### config.mk
export PLATFORM = ihp-sg13g2
export DESIGN_NAME = load_use_hazard_ctrl_flat
export DESIGN_NICKNAME = d
export VERILOG_FILES = /design/src/rtl/mips_pipe_pkg.sv /design/src/rtl/load_use_hazard_ctrl_if.sv /design/src/rtl/sat_counter.sv /design/src/rtl/load_use_hazard_ctrl.sv /design/src/flat_wrapper.sv
export SDC_FILE = /design/constraint.sdc
export NUM_CORES = 1
export LEC_CHECK = 0
export BUFFER_PORTS_ARGS = -buffer_cell sg13g2_buf_2
export CAP_MARGIN = 15
export CORE_UTILIZATION = 45
export CTS_CLUSTER_DIAMETER = 100
export DETAILED_ROUTE_END_ITERATION = 16
export PLACE_DENSITY = 0.76
export SETUP_SLACK_MARGIN = 0.15
export SKIP_CTS_REPAIR_TIMING = 1
export SYNTH_ARGS = -nofsm -noshare
export SYNTH_HDL_FRONTEND = slang
export SYNTH_HIERARCHICAL = 1
export SYNTH_SLANG_ARGS = --single-unit
### constraint.sdc
create_clock -name clk -period 4.2 [get_ports clk]
set_input_delay 0.84 -clock clk [delete_from_list [all_inputs] [get_ports clk]]
set_output_delay 0.84 -clock clk [all_outputs]
set_load 0.01 [all_outputs]
### src/rtl/mips_pipe_pkg.sv
// Shared definitions for the 5-stage MIPS pipeline control blocks.
package mips_pipe_pkg;

  localparam int unsigned REG_AW_DEF = 5;
  localparam int unsigned ZERO_REG   = 0;

  typedef enum logic [0:0] {
    IDLE    = 1'b0,
    LU_WAIT = 1'b1
  } lu_state_t;

endpackage

### src/rtl/load_use_hazard_ctrl_if.sv
// ID/EX hazard bundle: dependency inputs from the pipeline and the control outputs back to it.
interface load_use_hazard_ctrl_if #(
  parameter int unsigned REG_AW = 5
) ();

  logic [REG_AW-1:0] id_rs;
  logic [REG_AW-1:0] id_rt;
  logic              id_uses_rs;
  logic              id_uses_rt;
  logic [REG_AW-1:0] ex_rt;
  logic              ex_mem_read;
  logic              mem_busy;
  logic              branch_taken;

  logic              pc_write;
  logic              ifid_write;
  logic              ifid_flush;
  logic              idex_bubble;
  logic              pipe_hold;
  logic              lu_active;

  modport master (
    output id_rs, id_rt, id_uses_rs, id_uses_rt, ex_rt, ex_mem_read, mem_busy, branch_taken,
    input  pc_write, ifid_write, ifid_flush, idex_bubble, pipe_hold, lu_active
  );

  modport slave (
    input  id_rs, id_rt, id_uses_rs, id_uses_rt, ex_rt, ex_mem_read, mem_busy, branch_taken,
    output pc_write, ifid_write, ifid_flush, idex_bubble, pipe_hold, lu_active
  );

endinterface

### src/rtl/sat_counter.sv
// Saturating up-counter with synchronous clear; shared by the performance counters.
module sat_counter #(
  parameter int unsigned CNT_W = 16
) (
  input  logic             clk,
  input  logic             reset_n,
  input  logic             inc,
  input  logic             clr,
  output logic [CNT_W-1:0] cnt
);

  always_ff @(posedge clk or negedge reset_n) begin
    if (!reset_n) begin
      cnt <= '0;
    end else if (clr) begin
      cnt <= '0;
    end else if (inc && (cnt != '1)) begin
      cnt <= cnt + 1'b1;
    end
  end

endmodule

### src/rtl/load_use_hazard_ctrl.sv
// Load-use hazard controller: multi-cycle bubble insertion, memory-busy freeze,
// taken-branch IF/ID flush and a saturating stall-cycle counter.
module load_use_hazard_ctrl
  import mips_pipe_pkg::*;
#(
  parameter int unsigned REG_AW      = REG_AW_DEF,
  parameter int unsigned LOAD_LAT    = 1,
  parameter bit          ZERO_EXEMPT = 1'b1,
  parameter int unsigned CNT_W       = 16
) (
  input  logic                 clk,
  input  logic                 reset_n,
  load_use_hazard_ctrl_if.slave hz,
  input  logic                 cnt_clr,
  output logic [CNT_W-1:0]     stall_cnt
);

  lu_state_t  state, state_nxt;
  logic [3:0] rem, rem_nxt;

  logic hit;
  logic zero_dst;
  logic pc_write, ifid_write, ifid_flush, idex_bubble, pipe_hold, lu_active;

  assign zero_dst = ZERO_EXEMPT && (hz.ex_rt == REG_AW'(ZERO_REG));
  assign hit = hz.ex_mem_read
             & ((hz.id_uses_rs & (hz.ex_rt == hz.id_rs)) |
                (hz.id_uses_rt & (hz.ex_rt == hz.id_rt)))
             & ~zero_dst;

  always_ff @(posedge clk or negedge reset_n) begin
    if (!reset_n) begin
      state <= IDLE;
      rem   <= '0;
    end else begin
      state <= state_nxt;
      rem   <= rem_nxt;
    end
  end

  always_comb begin
    state_nxt   = state;
    rem_nxt     = rem;
    pc_write    = 1'b1;
    ifid_write  = 1'b1;
    ifid_flush  = 1'b0;
    idex_bubble = 1'b0;
    pipe_hold   = 1'b0;
    lu_active   = 1'b0;

    if (hz.mem_busy) begin
      // Whole pipeline frozen; FSM and rem keep their values.
      pc_write   = 1'b0;
      ifid_write = 1'b0;
      pipe_hold  = 1'b1;
      lu_active  = (state == LU_WAIT);
    end else begin
      unique case (state)
        IDLE: begin
          if (hit) begin
            pc_write    = 1'b0;
            ifid_write  = 1'b0;
            idex_bubble = 1'b1;
            lu_active   = 1'b1;
            if (LOAD_LAT > 1) begin
              state_nxt = LU_WAIT;
              rem_nxt   = 4'(LOAD_LAT - 1);
            end
          end else if (hz.branch_taken) begin
            ifid_flush = 1'b1;
          end
        end
        LU_WAIT: begin
          pc_write    = 1'b0;
          ifid_write  = 1'b0;
          idex_bubble = 1'b1;
          lu_active   = 1'b1;
          rem_nxt     = rem - 1'b1;
          if (rem == 4'd1) state_nxt = IDLE;
        end
        default: state_nxt = IDLE;
      endcase
    end

    // Reset forces a safe bubble state regardless of inputs.
    if (!reset_n) begin
      pc_write    = 1'b0;
      ifid_write  = 1'b0;
      ifid_flush  = 1'b0;
      idex_bubble = 1'b1;
      pipe_hold   = 1'b0;
      lu_active   = 1'b0;
    end
  end

  assign hz.pc_write    = pc_write;
  assign hz.ifid_write  = ifid_write;
  assign hz.ifid_flush  = ifid_flush;
  assign hz.idex_bubble = idex_bubble;
  assign hz.pipe_hold   = pipe_hold;
  assign hz.lu_active   = lu_active;

  sat_counter #(
    .CNT_W(CNT_W)
  ) u_stall_cnt (
    .clk     (clk),
    .reset_n (reset_n),
    .inc     (~pc_write),
    .clr     (cnt_clr),
    .cnt     (stall_cnt)
  );

endmodule

### src/flat_wrapper.sv
// flat-port wrapper written by rule: the top's interface ports become plain ports
module load_use_hazard_ctrl_flat import mips_pipe_pkg::*;
#(
  parameter int unsigned REG_AW      = REG_AW_DEF,
  parameter int unsigned LOAD_LAT    = 1,
  parameter bit          ZERO_EXEMPT = 1'b1,
  parameter int unsigned CNT_W       = 16
)
  (clk, reset_n, cnt_clr, stall_cnt, hz_id_rs, hz_id_rt, hz_id_uses_rs, hz_id_uses_rt, hz_ex_rt, hz_ex_mem_read, hz_mem_busy, hz_branch_taken, hz_pc_write, hz_ifid_write, hz_ifid_flush, hz_idex_bubble, hz_pipe_hold, hz_lu_active);
  load_use_hazard_ctrl_if #(.REG_AW(REG_AW)) hz_i ();
  input  logic clk;
  input  logic reset_n;
  input  logic cnt_clr;
  output logic [CNT_W-1:0] stall_cnt;
  input wire logic [$bits(hz_i.id_rs)-1:0] hz_id_rs;
  input wire logic [$bits(hz_i.id_rt)-1:0] hz_id_rt;
  input wire logic [$bits(hz_i.id_uses_rs)-1:0] hz_id_uses_rs;
  input wire logic [$bits(hz_i.id_uses_rt)-1:0] hz_id_uses_rt;
  input wire logic [$bits(hz_i.ex_rt)-1:0] hz_ex_rt;
  input wire logic [$bits(hz_i.ex_mem_read)-1:0] hz_ex_mem_read;
  input wire logic [$bits(hz_i.mem_busy)-1:0] hz_mem_busy;
  input wire logic [$bits(hz_i.branch_taken)-1:0] hz_branch_taken;
  output wire logic [$bits(hz_i.pc_write)-1:0] hz_pc_write;
  output wire logic [$bits(hz_i.ifid_write)-1:0] hz_ifid_write;
  output wire logic [$bits(hz_i.ifid_flush)-1:0] hz_ifid_flush;
  output wire logic [$bits(hz_i.idex_bubble)-1:0] hz_idex_bubble;
  output wire logic [$bits(hz_i.pipe_hold)-1:0] hz_pipe_hold;
  output wire logic [$bits(hz_i.lu_active)-1:0] hz_lu_active;
  assign hz_i.id_rs = hz_id_rs;
  assign hz_i.id_rt = hz_id_rt;
  assign hz_i.id_uses_rs = hz_id_uses_rs;
  assign hz_i.id_uses_rt = hz_id_uses_rt;
  assign hz_i.ex_rt = hz_ex_rt;
  assign hz_i.ex_mem_read = hz_ex_mem_read;
  assign hz_i.mem_busy = hz_mem_busy;
  assign hz_i.branch_taken = hz_branch_taken;
  assign hz_pc_write = hz_i.pc_write;
  assign hz_ifid_write = hz_i.ifid_write;
  assign hz_ifid_flush = hz_i.ifid_flush;
  assign hz_idex_bubble = hz_i.idex_bubble;
  assign hz_pipe_hold = hz_i.pipe_hold;
  assign hz_lu_active = hz_i.lu_active;
  load_use_hazard_ctrl #(.REG_AW(REG_AW), .LOAD_LAT(LOAD_LAT), .ZERO_EXEMPT(ZERO_EXEMPT), .CNT_W(CNT_W)) u_core (.clk(clk), .reset_n(reset_n), .hz(hz_i), .cnt_clr(cnt_clr), .stall_cnt(stall_cnt));
endmodule
# ---- Yosys cells after proc, flatten, opt, wreduce, memory -nomap -nowiden
# Cells that the tools add are included.
dict set report op_classes {
  add_sub_neg 2
  n_eq_ne 4
  n_mux 21
  n_bitwise 9
  n_reduce_logical 4
}
# operator count
set ops {}
lappend ops {{2-to-1 mux 16 bit} 2}
lappend ops {{2-to-1 mux 1 bit} 17}
lappend ops {{adder 16 x 1 -> 16 bit (second input constant)} 1}
lappend ops {{inequality test 16 bit (second input constant)} 1}
lappend ops {{equality test 5 bit} 2}
lappend ops {{logical NOT 5 bit} 1}
lappend ops {{bitwise AND 1 bit} 4}
lappend ops {{equality test 4 x 1 -> 1 bit (second input constant)} 1}
lappend ops {{NOT 1 bit} 4}
lappend ops {{case mux 1 bit (2 select lines)} 2}
lappend ops {{subtractor 4 x 1 -> 4 bit (second input constant)} 1}
lappend ops {{AND reduction 2 bit} 1}
lappend ops {{nonzero test 2 bit} 1}
lappend ops {{logical AND 1 bit} 1}
lappend ops {{bitwise OR 1 bit} 1}
dict set report totals {
  ff_bits 21
  input_bits 23
  out_inout_bits 22
  elab_cells 43
}

# ---- Logic depth before layout (Yosys ltp)
# Gate-level depths: netlist of the first run.
dict set report logic_depth {
  depth_word 13
  mapped_depth 8
  mapped_depth_nobuf 8
}

# ---- Modules after synthesis
# Netlist of the first run, hierarchy kept.
# module instances cells_each area_each_um2 seq_area_each_um2
set by_module_without_submodules {}
lappend by_module_without_submodules {sat_counter 1 89 1466.0 783.8}
lappend by_module_without_submodules {load_use_hazard_ctrl 1 44 702.1 244.9}

# ---- Least setup slack after synthesis of the first run
# OpenSTA, ideal clock, no wires.
dict set report synth_path {
  path_type {input to output}
  from {input hz_ex_rt[4]}
  to {output hz_pc_write}
  arrival_time_ns 1.606
  required_time_ns 3.360
  slack_ns 1.754
  stages 6
  path_buffers 1
  path_cell_list {xor2_1 nor4_2 a22oi_1 o21ai_1 inv_1 buf_1}
}
dict set report synth_between {
  elab_chain_len 9
  word_cells_on_any_way 13
  classes_between {eq/ne: 2; mux: 4; bitwise: 6; reduce/logical: 1}
}
# element line_no
set synth_rtl {}
lappend synth_rtl {{from (decl)} flat_wrapper.sv:19} ;# input wire logic [$bits(hz_i.ex_rt)-1:0] hz_ex_rt;
lappend synth_rtl {{equality test 5 bit (on tied branches)} {load_use_hazard_ctrl.sv:27, load_use_hazard_ctrl.sv:28}}
lappend synth_rtl {{bitwise AND 1 bit (on tied branches)} {load_use_hazard_ctrl.sv:27, load_use_hazard_ctrl.sv:28}}
lappend synth_rtl {{bitwise OR 1 bit} load_use_hazard_ctrl.sv:27} ;# & ((hz.id_uses_rs & (hz.ex_rt == hz.id_rs)) |
lappend synth_rtl {{bitwise AND 1 bit} load_use_hazard_ctrl.sv:27}
lappend synth_rtl {{bitwise AND 1 bit *} load_use_hazard_ctrl.sv:29} ;# & ~zero_dst;
lappend synth_rtl {{2-to-1 mux 1 bit *} -}
lappend synth_rtl {{case mux 1 bit (2 select lines) *} -}
lappend synth_rtl {{2-to-1 mux 1 bit * (2 in series)} -}
lappend synth_rtl {{to (decl)} flat_wrapper.sv:23} ;# output wire logic [$bits(hz_i.pc_write)-1:0] hz_pc_write;
# Every way passes the cells marked *; elsewhere a longest branch is shown, timed or not.

# ---- Worst setup path in the final report of the first run
dict set report layout_path {
  from {input hz_ex_rt[4]}
  to {output hz_pc_write}
}
dict set report layout_between {
  elab_chain_len 9
  word_cells_on_any_way 13
  classes_between {eq/ne: 2; mux: 4; bitwise: 6; reduce/logical: 1}
}
# element line_no
set layout_rtl {}
lappend layout_rtl {{equality test 5 bit (on tied branches)} {load_use_hazard_ctrl.sv:27, load_use_hazard_ctrl.sv:28}}
lappend layout_rtl {{bitwise AND 1 bit (on tied branches)} {load_use_hazard_ctrl.sv:27, load_use_hazard_ctrl.sv:28}}
lappend layout_rtl {{bitwise OR 1 bit} load_use_hazard_ctrl.sv:27}
lappend layout_rtl {{bitwise AND 1 bit} load_use_hazard_ctrl.sv:27}
lappend layout_rtl {{bitwise AND 1 bit *} load_use_hazard_ctrl.sv:29}
lappend layout_rtl {{2-to-1 mux 1 bit *} load_use_hazard_ctrl.sv:60} ;# if (hit) begin
lappend layout_rtl {{case mux 1 bit (2 select lines) *} load_use_hazard_ctrl.sv:58} ;# unique case (state)
lappend layout_rtl {{2-to-1 mux 1 bit *} load_use_hazard_ctrl.sv:51} ;# if (hz.mem_busy) begin
lappend layout_rtl {{2-to-1 mux 1 bit *} load_use_hazard_ctrl.sv:86} ;# if (!reset_n) begin
# Marked as above.

==> results of run 1 <==
-- registers in the layout (all words and copies together) (netlist names) --
register,count
u_core/state,1
u_core/rem,4
u_core/u_stall_cnt/cnt,16
-- cell families after synthesis --
group | count (synthesis)
buf+inv | 12
flops | 21
mux | 1
compound gates | 26
simple gates | 60
xor+xnor | 13
-- cells in the mapped netlist --
master    number  area share [%]
buf_1          2            0.67
nor3_1        13             5.4
xnor2_1        3             2.0
nand2_1        4             1.3
nor4_1         1            0.50
and3_1         2             1.2
mux2_1         1            0.84
nor2b_1        6             2.5
nor4_2         3             3.0
or4_1          1            0.67
nor3_2         1            0.75
or2_1          2            0.84
nand4_1        3             1.5
nor2_1         7             2.3
xor2_1        10             6.7
a21oi_2        1            0.67
nand3_1        6             2.5
a22oi_1        1            0.50
nand2b_1       2            0.84
o21ai_1        7             2.9
a221oi_1       1            0.67
and4_1         4             2.7
dfrbpq_1      21              47
and2_1         4             1.7
or3_1          1            0.59
a21oi_1       16             6.7
inv_1         10             2.5
-- placed cells by master, fill, tap and decap left out, drive strengths merged --
cell type  synthesis  layout
a21oi             17      17
a221oi             1       1
a22oi              1       1
and2               4       4
and3               2       2
and4               4       4
buf                2      54
dfrbpq            21      21
inv               10      13
mux2               1       1
nand2              4       4
nand2b             2       2
nand3              6       6
nand4              3       3
nor2               7       7
nor2b              6       6
nor3              14      14
nor4               4       4
o21ai              7       7
or2                2       2
or3                1       1
or4                1       1
xnor2              3       3
xor2              10      10
-- per-layer routing --
layer   track usage [%]  share of wire, %  up-vias
Metal1                -                 -      595
Metal2             16.2                53      524
Metal3             9.32                45       27
Metal4                0               2.0        2
Metal5                0              0.44        -
-- power groups by stage --
stage	sequential, mW	clock [mW]	combinational (mW)
6_report	0.322	0.0692	0.0629
3_3_place_gp	0.326	0	0.0598
5_1_grt	0.324	0.0831	0.0698
2_1_floorplan	0.324	0	0.0347
4_1_cts	0.323	0.0716	0.0634
3_5_place_dp	0.328	0	0.0626
-- cell type report --
cell class                 instances  area, µm²  share of cell area [%]
multi-input combinational        100       1070                    40.4
sequential                        21       1030                    38.8
timing repair buffer              49        435                    16.4
inverter                          10       54.4                    2.05
clock buffer                       5       45.4                    1.71
clock inverter                     3       16.3                   0.616
-- worst min path at each step --
stage	startpoint	endpoint	slack, ns
2_1_floorplan	u_core/rem[3]$_DFFE_PN0P_	u_core/rem[3]$_DFFE_PN0P_	0.26
3_3_place_gp	u_core/rem[3]$_DFFE_PN0P_	u_core/rem[3]$_DFFE_PN0P_	0.27
3_5_place_dp	u_core/rem[2]$_DFFE_PN0P_	u_core/rem[2]$_DFFE_PN0P_	0.28
4_1_cts	u_core/rem[2]$_DFFE_PN0P_	u_core/rem[2]$_DFFE_PN0P_	0.30
5_1_grt	u_core/rem[2]$_DFFE_PN0P_	u_core/rem[2]$_DFFE_PN0P_	0.32
6_report	u_core/rem[2]$_DFFE_PN0P_	u_core/rem[2]$_DFFE_PN0P_	0.30
-- critical path, cell delays in order --
cell and delay (ns):
buf_2 0.08, xor2_1 0.11, nor4_2 0.15, a22oi_1 0.11
o21ai_1 0.28, inv_1 0.10, buf_2 0.11
==> results.cfg, run 1 <==
[critical_path]
cp_max_fo = 7
setup.worst_path.start_class = input port
setup.worst_path.start = hz_ex_rt[4]
r2r_end = u_core/u_stall_cnt/cnt[13]$_DFFE_PN0P_
arrival_ns = 1.78
reg2reg_from = u_core/state$_DFFE_PN0N_
cp-end-kind = output port
required_ns = 3.36
reg2reg_slack_ns = 2.75
reg2reg_depth = 6
endpoint = hz_pc_write
path_class = input port to output port

[placement]
port-buffer-count = 44
placed_cells = 180
place.gp.congestion = 0.587
dp_hpwl_um = 3730
placed_area_mm2 = 0.00259
place_ws_ns = 1.57

[clocking]
cts_buffers = 5
cts_htree_levels = 2
cts.path.max_buffers = 2
clk_latency_ns = 0.20
clkSinkCount = 21
cts_tree = done
cts_root_buf = buf_2
clk_pin_slew_worst_paths_ns = 0.06

[timing]
tightest_slew_ns = 0.344
relSlewSlack_pct = 86.3
tns_ns = 0
setup-violations-final = 0
whs_ns = 0.297
fin_crit_ns = 2.62
hold_violations = 0
worst_slack_ns = 1.58
drv_fanout = 0
fmax_mhz = 381
drv_slew = 0
rsz0062_at_grt = no
skew_ns = 0.0117
finalCritPeriodShare_pct = 62.4

[global_route]
antenna_found_initial = 0
grt_pass1_vias = 1125
grt_max_degree = 9
grt_use_total_pct = 6.15
grt.overflow.total = 0
grt_pass1_wl_um = 7200

[pwr]
pwr-share-seq_pct = 70.9
vdd.ir_drop.worst_v = 0.00125
p_total_uw = 454
p_clk_share_pct = 15.2
pwr-share-comb_pct = 13.9
p_int_uw = 362
cellLeakagePower_nw = 122
powerDensity_mw_per_mm2 = 171
switching_power_uw = 92.0
swShare_pct = 20.3

[cells_and_area]
layout.nets = 210
final_area_mm2 = 0.00265
fin_cells = 188
antenna_cells = 0
fill_cells = 247
post-route-util_pct = 59.7
syn_to_final_growth_pct = 22.3
drive_above_1_share_pct = 28.7

[synth]
ys_types = 27
synth_area_mm2 = 0.00217
synthCells = 133
synth_compound_area_share_pct = 11.5
synth.area.mux_share_pct = 0.837
synth-xor-area-share_pct = 8.70
yosys.area_share.simple_pct = 28.4
seq_area_frac_synth_pct = 47.4
avgSynthCellArea_um2 = 16.3
yosysWarnings = 5
ys_ff_latch = 21
synth_nets = 156
synth_comb_area_leader = simple AND/OR/NAND/NOR gates

[floorplanning]
core_mm2 = 0.00444
std_cell_rows = 17
die_h_um = 104
pin_count = 45
fp.dieArea_mm2 = 0.0109
n_tap_cell = 0
start_util_pct = 48.8
die_w_um = 104

[drt]
route.metal3.wl_um = 2040
drtIter0Drc = 82
via_per_inst = 6.11
post_drt_wl_per_cell_um = 24.1
routed_wl_um = 4540
ant_nets = 0
wl_metal4_um = 90
wl_metal2_um = 2390
firstDrtPassIters = 4
drc_errors = 0
vias = 1148

[min_path]
holdPathStages = 1
hp-class = register to register

[run]
drv_cap = 0

[run_status]
outcome = finished clean
Power figures use the tool's default switching activity.
==> run 2, diff against run 1 <==
==> constraint.sdc (replaced) <==
create_clock -name clk -period 2.7 [get_ports clk]
set_input_delay 0.54 -clock clk [delete_from_list [all_inputs] [get_ports clk]]
set_output_delay 0.54 -clock clk [all_outputs]
set_load 0.01 [all_outputs]
==> run 2 against run 1 <==
  * Register-to-register slack got worse by 1.4 ns
  * Clock skew fell by 0.0043 ns
  * Global-route usage is 0.22 points higher
  * Routed wire length is 1.8% higher
  * Critical path type unchanged
  * Total power rose by 56%
  * Combinational power increased by 59%
  * Non-clock buffer count unchanged
  * Count of clock-buffer cells in the layout stayed put
  * First-iteration DRC count grew 23%
  * Sequential cell count unchanged
  * Critical path depth up 1
  * Worst setup slack got worse by 0.86 ns
==> results.cfg, run 2 (synthesized netlist as in run 1, its figures left out) <==
[clocking]
cts_buffers = 5
cts_root_buf = buf_2
clkSinkCount = 21
clk_latency_ns = 0.20
cts_htree_levels = 2
cts_tree = done
cts.path.max_buffers = 2
clk_pin_slew_worst_paths_ns = 0.06

[cells_and_area]
largest_register_ffs = 16
regMostFlops = u_core/u_stall_cnt/cnt
layout_common_cells = 49 x buf_2, 21 x dfrbpq_1, 16 x a21oi_1
layout.nets = 210
syn_to_final_growth_pct = 22.3
antenna_cells = 0
drive_above_1_share_pct = 28.7
top_regs = u_core/u_stall_cnt/cnt (16), u_core/rem (4), u_core/state (1)
layout_commonest_cell = buf_2

[timing]
setup-violations-final = 0
whs_ns = 0.303
hold_violations = 0
fin_crit_ns = 1.98
rsz0062_at_grt = no
drv_slew = 0
fmax_mhz = 505
finalCritPeriodShare_pct = 73.3
tightest_slew_ns = 0.327
drv_fanout = 0
skew_ns = 0.00736
tns_ns = 0
relSlewSlack_pct = 87.0

[global_route]
grt_pass1_wl_um = 7650
antenna_found_initial = 0
grt_max_degree = 9
grt.overflow.total = 0
grt_pass1_vias = 1179
grt_use_total_pct = 6.38

[floorplanning]
std_cell_rows = 17
die_w_um = 104
pin_count = 45
fp.dieArea_mm2 = 0.0109
die_h_um = 104
n_tap_cell = 0
core_mm2 = 0.00444
start_util_pct = 48.8

[critical_path]
reg2reg_depth = 6
path_class = input port to output port
cp_slowest_cell = buf_1
required_ns = 2.16
slowest_delay_ns = 0.16
setup.worst_path.start_class = input port
cp_max_fo = 6
path_depth = 8
critPathTopFamily = buffers and inverters
critPathBufInv = 4
path_cells = buf_2, xor2_1, nor4_2, a22oi_1, o21ai_1, buf_1, inv_1, buf_2
cpMostUsedCell = buf_2
cp-end-kind = output port
arrival_ns = 1.44

[drt]
drc_errors = 0
ant_nets = 0
via_per_inst = 5.99
firstDrtPassIters = 4
drtIter0Drc = 101
vias = 1127
post_drt_wl_per_cell_um = 24.6
routed_wl_um = 4620

[run_status]
outcome = finished clean

[min_path]
hp-class = register to register
holdPathStages = 2

[pwr]
cellLeakagePower_nw = 125
vdd.ir_drop.worst_v = 0.00188
powerDensity_mw_per_mm2 = 268

[run]
drv_cap = 0

[placement]
port-buffer-count = 44
place.gp.congestion = 0.589
dp_hpwl_um = 3700
[run 2: cell counts in the layout (fill, tap and decap cells not counted)]
No cell type changed its count.
[run 2: path summary, 6_finish.rpt]
check                                                       start                                endpoint  slack (ns)
min reg2reg                u_core/u_stall_cnt/cnt[11]$_DFFE_PN0P_  u_core/u_stall_cnt/cnt[11]$_DFFE_PN0P_        0.30
max reg2reg                              u_core/state$_DFFE_PN0N_  u_core/u_stall_cnt/cnt[13]$_DFFE_PN0P_        1.37
max in group asynchronous                                 reset_n   u_core/u_stall_cnt/cnt[9]$_DFFE_PN0P_        1.66
max                                                   hz_ex_rt[4]                             hz_pc_write        0.72
min                        u_core/u_stall_cnt/cnt[11]$_DFFE_PN0P_  u_core/u_stall_cnt/cnt[11]$_DFFE_PN0P_        0.30
min in group asynchronous                                 reset_n               u_core/rem[0]$_DFFE_PN0P_        0.58
[run 2: layout make-up]
cell class | instances | area, µm²
Clock inverter | 3 | 16.3
Sequential cell | 21 | 1030
Timing Repair Buffer | 49 | 435
Inverter | 10 | 54.4
Clock buffer | 5 | 45.4
Multi-Input combinational cell | 100 | 1070
Fill cell | 247 | 1790
[run 2: power breakdown]
group          internal, mW  switching [mW]  total [mW]
Combinational        0.0478          0.0522       0.100
Sequential            0.475          0.0263       0.502
Clock                0.0403          0.0678       0.108
Total                 0.564           0.146       0.710
[run 2: stage by stage]
step                utilization [%]  area (µm²)  cells  setup slack [ns]  power [mW]
floorplan                         -        2170    133             0.667       0.558
global placement               58.3        2590    180             0.633       0.602
detailed placement             58.3        2590    180             0.578       0.608
CTS                            59.7        2650    188             0.723       0.713
global route                   59.7        2650    188             0.621       0.744
finish                         59.7        2650    188             0.721       0.710
[run 2: worst register-to-register path, stage delays in order, from the launching register on]
cell	delay (ns)
dfrbpq_1	0.22
nor3_1	0.06
o21ai_1	0.05
nand3_1	0.22
nor4_2	0.30
and3_1	0.21
mux2_1	0.16
[run 2: per-layer routing]
metal,share of wire (%),vias to the layer above,wire length [µm],track usage [%]
Metal5,0,-,0,0
Metal1,-,594,-,-
Metal4,2.6,0,121,0
Metal2,53,508,2460,16.6
Metal3,44,25,2030,9.79
==> run 3, diff against run 2 <==
==> constraint.sdc (replaced) <==
create_clock -name clk -period 1.95 [get_ports clk]
set_input_delay 0.39 -clock clk [delete_from_list [all_inputs] [get_ports clk]]
set_output_delay 0.39 -clock clk [all_outputs]
set_load 0.01 [all_outputs]
==> run 3 against run 2 <==
  * Total power is 38% higher
  * Global-route usage down 0.16 points
  * Sequential power up 38%
  * Highest routed layer unchanged
==> results.cfg, run 3 (synthesized netlist as in run 1, its figures left out) <==
[critical_path]
arrival_ns = 1.30
critPathTopFamily = buffers and inverters
cpMostUsedCell = buf_2
path_cells = buf_2, xor2_1, nor4_2, a22oi_1, o21ai_1, buf_1, inv_1, buf_2
required_ns = 1.56
critPathBufInv = 4
path_depth = 8
cp_slowest_cell = buf_1
cp_max_fo = 6
path_class = input port to output port
slowest_delay_ns = 0.16
reg2reg_depth = 4
setup.worst_path.start_class = input port
cp-end-kind = output port

[drt]
ant_nets = 0
drtIter0Drc = 81
route.metal3.wl_um = 1990
routed_wl_um = 4520
vias = 1160
wl_metal2_um = 2390
via_per_inst = 6.07
drc_errors = 0
top_layer = Metal4
firstDrtPassIters = 4
wl_metal4_um = 137
post_drt_wl_per_cell_um = 23.7

[floorplanning]
die_h_um = 104
pin_count = 45
fp.dieArea_mm2 = 0.0109
die_w_um = 104
std_cell_rows = 17
n_tap_cell = 0
start_util_pct = 48.8
core_mm2 = 0.00444

[timing]
drv_fanout = 0
skew_ns = 0.00673
tightest_slew_ns = 0.353
finalCritPeriodShare_pct = 86.9
relSlewSlack_pct = 85.9
fmax_mhz = 590
setup-violations-final = 0
hold_violations = 0
drv_slew = 0
fin_crit_ns = 1.69
tns_ns = 0
rsz0062_at_grt = no
whs_ns = 0.287

[min_path]
holdPathStages = 1
hp-class = register to register

[clocking]
cts_buffers = 5
clk_pin_slew_worst_paths_ns = 0.06
clk_latency_ns = 0.19
cts.path.max_buffers = 2
cts_htree_levels = 2
cts_tree = done
clkSinkCount = 21
cts_root_buf = buf_2

[cells_and_area]
layout.nets = 213
top_regs = u_core/u_stall_cnt/cnt (16), u_core/rem (4), u_core/state (1)
multi_input_area_mm2 = 0.00107
regMostFlops = u_core/u_stall_cnt/cnt
ff_latch_area_mm2 = 0.00103
final_area_mm2 = 0.00267
fill_cells = 251
antenna_cells = 0
post-route-util_pct = 60.2
syn_to_final_growth_pct = 23.3
largest_register_ffs = 16
layout_common_cells = 49 x buf_2, 21 x dfrbpq_1, 16 x a21oi_1
drive_above_1_share_pct = 28.3
layout_commonest_cell = buf_2

[run_status]
outcome = finished clean

[run]
drv_cap = 0

[pwr]
cellLeakagePower_nw = 122
powerDensity_mw_per_mm2 = 366
p_total_uw = 977
vdd.ir_drop.worst_v = 0.00288

[global_route]
grt_pass1_vias = 1193
antenna_found_initial = 0
grt_max_degree = 9
grt.overflow.total = 0
grt_pass1_wl_um = 7530
grt_use_total_pct = 6.21

[placement]
place.gp.congestion = 0.558
placed_area_mm2 = 0.00261
dp_hpwl_um = 3700
port-buffer-count = 44
[run 3: cell types whose count changed in the layout (fill, tap and decap cells not counted)]
cell   before  now
buf_1       5    8
[run 3: worst paths after layout]
path / startpoint / endpoint / slack (ns)
worst max-delay path: hz_ex_rt[4] / hz_pc_write / 0.26
worst min-delay path: u_core/rem[3]$_DFFE_PN0P_ / u_core/rem[3]$_DFFE_PN0P_ / 0.29
worst max register to register: u_core/u_stall_cnt/cnt[3]$_DFFE_PN0P_ / u_core/u_stall_cnt/cnt[13]$_DFFE_PN0P_ / 0.66
worst min register to register: u_core/rem[3]$_DFFE_PN0P_ / u_core/rem[3]$_DFFE_PN0P_ / 0.29
max in group asynchronous: reset_n / u_core/u_stall_cnt/cnt[13]$_DFFE_PN0P_ / 1.06
min in group asynchronous: reset_n / u_core/u_stall_cnt/cnt[6]$_DFFE_PN0P_ / 0.60
[run 3: routing by layer]
metal   global-route usage [%]  up-vias
Metal5                       0        -
Metal1                       -      604
Metal3                    9.42       29
Metal2                    16.1      527
Metal4                   0.179        0
[run 3: stage by stage]
| stage | instances | setup slack [ns] |
|---|---|---|
| after detailed placement | 183 | 0.0879 |
| after floorplan | 133 | 0.106 |
| after global routing | 191 | 0.188 |
| after CTS | 191 | 0.262 |
| after global placement | 183 | 0.113 |
| final | 191 | 0.256 |
[run 3: power by group]
group	total [mW]	switching, mW	internal (mW)
clock	0.149	0.0929	0.0559
combinational	0.134	0.0672	0.0669
sequential	0.694	0.0359	0.658
[run 3: final cells by class]
class	instances	area share (%)
multi-input cells	100	40.1
flip-flops and latches	21	38.5
repair buffers	52	17.1
inverters	10	2.04
clock buffers	5	1.70
clock inverters	3	0.611
